<file path="config.mk">
export PLATFORM = ihp-sg13g2
export DESIGN_NAME = alu_wb_stage
export DESIGN_NICKNAME = d
export VERILOG_FILES = /design/src/rtl/alu_wb_stage.sv
export SDC_FILE = /design/constraint.sdc
export NUM_CORES = 1
export LEC_CHECK = 0
export ABC_AREA = 1
export BUFFER_PORTS_ARGS = -buffer_cell sg13g2_buf_4
export CORE_UTILIZATION = 25
export DETAILED_ROUTE_END_ITERATION = 12
export GPL_ROUTABILITY_DRIVEN = 0
export GPL_TIMING_DRIVEN = 0
export PLACE_DENSITY = 0.42
export SYNTH_ARGS = -nofsm -noshare
export SYNTH_HDL_FRONTEND = slang
export SYNTH_SLANG_ARGS = --single-unit
</file>
<file path="constraint.sdc">
create_clock -name clk -period 1.4 [get_ports clk]
set_input_delay 0.07 -clock clk [delete_from_list [all_inputs] [get_ports clk]]
set_output_delay 0.07 -clock clk [all_outputs]
set_load 0.005 [all_outputs]
</file>
<file path="src/rtl/alu_wb_stage.sv">
// ALU writeback stage: 2-entry in-order buffer feeding the register-file write port,
// with sticky overflow-trap capture and a saturating trap counter.
module alu_wb_stage #(
  parameter int DW = 32,
  parameter int CW = 8
) (
  input  logic          clk,
  input  logic          rst_n,
  input  logic          in_valid,
  output logic          in_ready,
  input  logic [DW-1:0] in_result,
  input  logic          in_overflow,
  input  logic [2:0]    in_opcode,
  input  logic [4:0]    in_rd,
  output logic          out_valid,
  input  logic          out_ready,
  output logic [DW-1:0] out_result,
  output logic [4:0]    out_rd,
  output logic          out_we,
  output logic          exc_flag,
  output logic [4:0]    exc_rd,
  input  logic          exc_clear,
  output logic [CW-1:0] ovf_count
);

  // state | meaning
  // EMPTY | no entries buffered
  // ONE   | slot 0 holds the head entry
  // TWO   | slots 0 and 1 both hold entries; input stalled
  localparam logic [1:0] EMPTY = 2'd0;
  localparam logic [1:0] ONE   = 2'd1;
  localparam logic [1:0] TWO   = 2'd2;

  logic [1:0]    state;
  logic [1:0]    state_nxt;
  logic          run;
  logic [DW-1:0] res0;
  logic [DW-1:0] res1;
  logic [4:0]    rd0;
  logic [4:0]    rd1;
  logic          we0;
  logic          we1;
  logic          in_acc;
  logic          out_acc;
  logic          trap;

  // run holds in_ready low until the first edge after reset release
  assign in_ready   = run & (state != TWO) & ~exc_flag;
  assign out_valid  = (state != EMPTY);
  assign out_result = res0;
  assign out_rd     = rd0;
  assign out_we     = out_valid & we0;

  assign in_acc  = in_valid & in_ready;
  assign out_acc = out_valid & out_ready;
  assign trap    = in_opcode[2] & in_overflow;

  always_comb begin
    state_nxt = state;
    case (state)
      EMPTY: if (in_acc) state_nxt = ONE;
      ONE: begin
        if (in_acc && !out_acc)      state_nxt = TWO;
        else if (out_acc && !in_acc) state_nxt = EMPTY;
      end
      TWO: if (out_acc) state_nxt = ONE;
      default: state_nxt = EMPTY;
    endcase
  end

  always_ff @(posedge clk or negedge rst_n) begin
    if (!rst_n) begin
      state <= EMPTY;
      run   <= 1'b0;
      res0  <= '0;
      res1  <= '0;
      rd0   <= '0;
      rd1   <= '0;
      we0   <= 1'b0;
      we1   <= 1'b0;
    end else begin
      state <= state_nxt;
      run   <= 1'b1;
      // slot 0 is always the head; a pop from TWO shifts slot 1 forward
      if (in_acc && (state == EMPTY || (state == ONE && out_acc))) begin
        res0 <= in_result;
        rd0  <= in_rd;
        we0  <= ~trap;
      end else if (in_acc) begin
        res1 <= in_result;
        rd1  <= in_rd;
        we1  <= ~trap;
      end else if (out_acc && state == TWO) begin
        res0 <= res1;
        rd0  <= rd1;
        we0  <= we1;
      end
    end
  end

  always_ff @(posedge clk or negedge rst_n) begin
    if (!rst_n) begin
      exc_flag  <= 1'b0;
      exc_rd    <= '0;
      ovf_count <= '0;
    end else begin
      // in_acc already implies exc_flag == 0, so set and clear never collide
      if (in_acc && trap) begin
        exc_flag <= 1'b1;
        exc_rd   <= in_rd;
      end else if (exc_clear) begin
        exc_flag <= 1'b0;
      end
      if (in_acc && trap && (ovf_count != {CW{1'b1}}))
        ovf_count <= ovf_count + 1'b1;
    end
  end

endmodule

</file>
==> qor.yml <==
synth:
  synth.largest_area_cell: "dfrbpq_1"
  yosysSeqAreaShare_pct: 64.1
  synth_area_mm2: 0.00711
  ys_types: 26
  syn_inst: 340
  synth_top_cell_area_share_pct: 64.1
  avgSynthCellArea_um2: 20.9
  ys.flop_type: "dfrbpq_1"
  ys_top_cells_by_area: "dfrbpq_1 (64%), mux2_1 (11%), nand2_1 (9.9%), a22oi_1 (5.6%), nand3_1 (1.3%)"
  syn_nets: 386
  yosysMostFrequentCell: "nand2_1"
  synthTopCellsByCount: "nand2_1 (97), dfrbpq_1 (93), mux2_1 (42), a22oi_1 (37), inv_1 (12)"
  ys_ff_latch: 93
  synth_warnings: 1
finish:
  final_util_pct: 36.9
  insertedDiodeCount: 0
  fin_nets: 579
  area_delta_synth_final_pct: 45.0
  fillCellCount: 1757
  drive_gt1_share_pct: 28.5
setup_path:
  reg2reg_to: "out_result[22]$_DFFE_PN0P_"
  arrival_ps: 1410
  crit_type: "reg2reg"
  cp_max_fo: 8
  startpoint: "state[0]$_DFFE_PN0P_"
  worstPathCellList: "nor2_2 -> nor2_2 -> nand2_2 -> nor2b_2 -> buf_4 -> buf_8 -> buf_4 -> buf_2 -> a22oi_1 -> nand2_1"
  cp_top_family: "buffers and inverters"
  r2r_slack_ps: 170
  worstPathRequired_ps: 1580
  cpMaxStageDelayCell: "dfrbpq_1"
  r2r_start: "state[0]$_DFFE_PN0P_"
  r2r_cells: 10
  max_stage_delay_ps: 220
  cp_num_cells: 10
  start_kind: "register"
  worstSetupEndpointType: "register"
  crit_buf_inv: 4
  endpoint: "out_result[22]$_DFFE_PN0P_"
clocking:
  htree_levels: 4
  clock_latency_ps: 300
  cts_buffers: 17
  cts_root_buf: "buf_8"
  cts_tree: "built"
  cts_buffer_depth: 2
  path_clk_slew_ps: 30
  clock_sinks: 93
run_status:
  status: "finished, violations left"
  violations: "max-fanout violations"
global_route:
  track_usage_pct: 5.65
  grt_max_degree: 17
  grt_pass1_vias: 3494
  grt_first_pass_wirelength_um: 25400
  antenna_found_initial: 0
  grt.overflow.total: 0
timing:
  drv_slew: 0
  finalCritPeriodShare_pct: 88.2
  rsz0062_at_grt: "false"
  hold_viol: 0
  final-setup-viol-count: 0
  max_slew.worst_pin.slew_ps: 252
  tns_ps: 0
  max_clock_freq_mhz: 810
  finalCriticalPeriod_ps: 1230
  drv_fanout: 1
  fin_ws_ps: 166
  slew_headroom_pct: 89.9
  skew_ps: 3.10
power_and_ir_drop:
  power_density_mw_per_mm2: 861
  power_leakage_nw: 1190
  ir_worst_vdd_uv: 7660
floorplanning:
  initial_core_util_pct: 25.4
  io_pins: 100
  nWellTaps: 0
  fp.dieW_um: 204
  rows: 44
  core_area_mm2: 0.0279
  die_h_um: 204
  die-area_mm2: 0.0415
placement:
  pre_cts_ws_ps: -388
  io_buffers: 97
  detailed_place_hpwl_um: 12900
hold_path:
  hold_class: "in2reg"
run:
  cap_violations: 0
detailed_routing:
  initialDrtViolationCount: 76
  drc_errors: 0
  viasPerCell: 5.71
  firstDrtPassIters: 4
  totalWireLength_um: 16800
  antenna_left: 0
  wl_per_cell_um: 31.4
  vias: 3050
-- through the flow --
step	power (mW)	instances	hold slack [ps]	cell area, µm²
2_1_floorplan	5.54	340	144	7110
3_3_place_gp	6.26	437	219	8520
3_5_place_dp	6.31	471	223	8760
4_1_cts	8.98	532	7.48	10200
5_1_grt	9.23	534	39.1	10300
6_report	8.88	534	35.4	10300
-- worst min-delay path, stage by stage --
cell	delay [ps]
buf_4	70
inv_1	60
nand2_1	50
o21ai_1	40
-- area by class of cell --
class                      count  area [µm²]  area share [%]
sequential                    93        4560            44.2
timing repair buffer         174        2420            23.5
multi-input combinational    216        2280            22.1
clock buffer                  17         749            7.27
buffer                        17         207            2.01
inverter                      13        74.4           0.722
clock inverter                 3        16.3           0.158
tie                            1        7.26          0.0704
-- report_power, final --
| part | switching, mW | internal (mW) | total (mW) |
|---|---|---|---|
| Clock | 0.822 | 1.72 | 2.54 |
| Sequential | 0.296 | 4.74 | 5.03 |
| Combinational | 0.439 | 0.863 | 1.30 |
| Total | 1.56 | 7.32 | 8.88 |
-- layer usage --
layer	up-vias	routed length (µm)	track usage [%]
Metal2	1415	8750	13.3
Metal1	1628	-	-
Metal3	7	7990	9.68
Metal5	-	0	0
Metal4	0	37	0
-- flip-flops by register name (all words and copies together), names as in the netlist --
| register | count |
|---|---|
| exc_flag | 1 |
| we1 | 1 |
| run | 1 |
| out_result | 32 |
| rd1 | 5 |
| exc_rd | 5 |
| we0 | 1 |
| out_rd | 5 |
| state | 2 |
| ovf_count | 8 |
| res1 | 32 |
-- cells in the final DEF, fill, tap and decap left out, drive strengths merged --
cell	instances
and2	1
xnor2	2
nand3b	1
o21ai	4
xor2	1
nand2	99
buf	170
a22oi	37
nor2	8
nor2b	1
mux2	42
nand2b	1
inv	16
nand4	2
nor3	3
tiehi	1
a21oi	4
dlygate4sd3	38
dfrbpq	93
nand3	10
-- logic make-up (layout without fill, tap and decap cells) --
| kind of cell | after synthesis | after routing | synth area share (%) |
|---|---|---|---|
| compound gates | 45 | 45 | 6.67 |
| xor+xnor | 3 | 3 | 0.613 |
| buf+inv | 30 | 224 | 3.93 |
| flops | 93 | 93 | 64.1 |
| mux | 42 | 42 | 10.7 |
| other cells | 1 | 1 | 0.102 |
| simple gates | 126 | 126 | 13.9 |
-- worst min path at each step --
stage	from	end	cells past startpoint
after floorplan	exc_clear	exc_flag$_DFFE_PN0P_	1
after global placement	exc_clear	exc_flag$_DFFE_PN0P_	2
after detailed placement	exc_clear	exc_flag$_DFFE_PN0P_	2
after CTS	out_ready	state[1]$_DFFE_PN0P_	4
after global routing	out_ready	state[1]$_DFFE_PN0P_	4
final	out_ready	state[1]$_DFFE_PN0P_	4
-- timing repair --
item,4_1_cts,5_1_grt
hold buffers,38,0
gates resized for setup,14,14
hold endpoints to repair,80,0
pin swaps,3,2
setup endpoints to repair,38,46
setup buffers,3,2
Power figures use the tool's default switching activity.
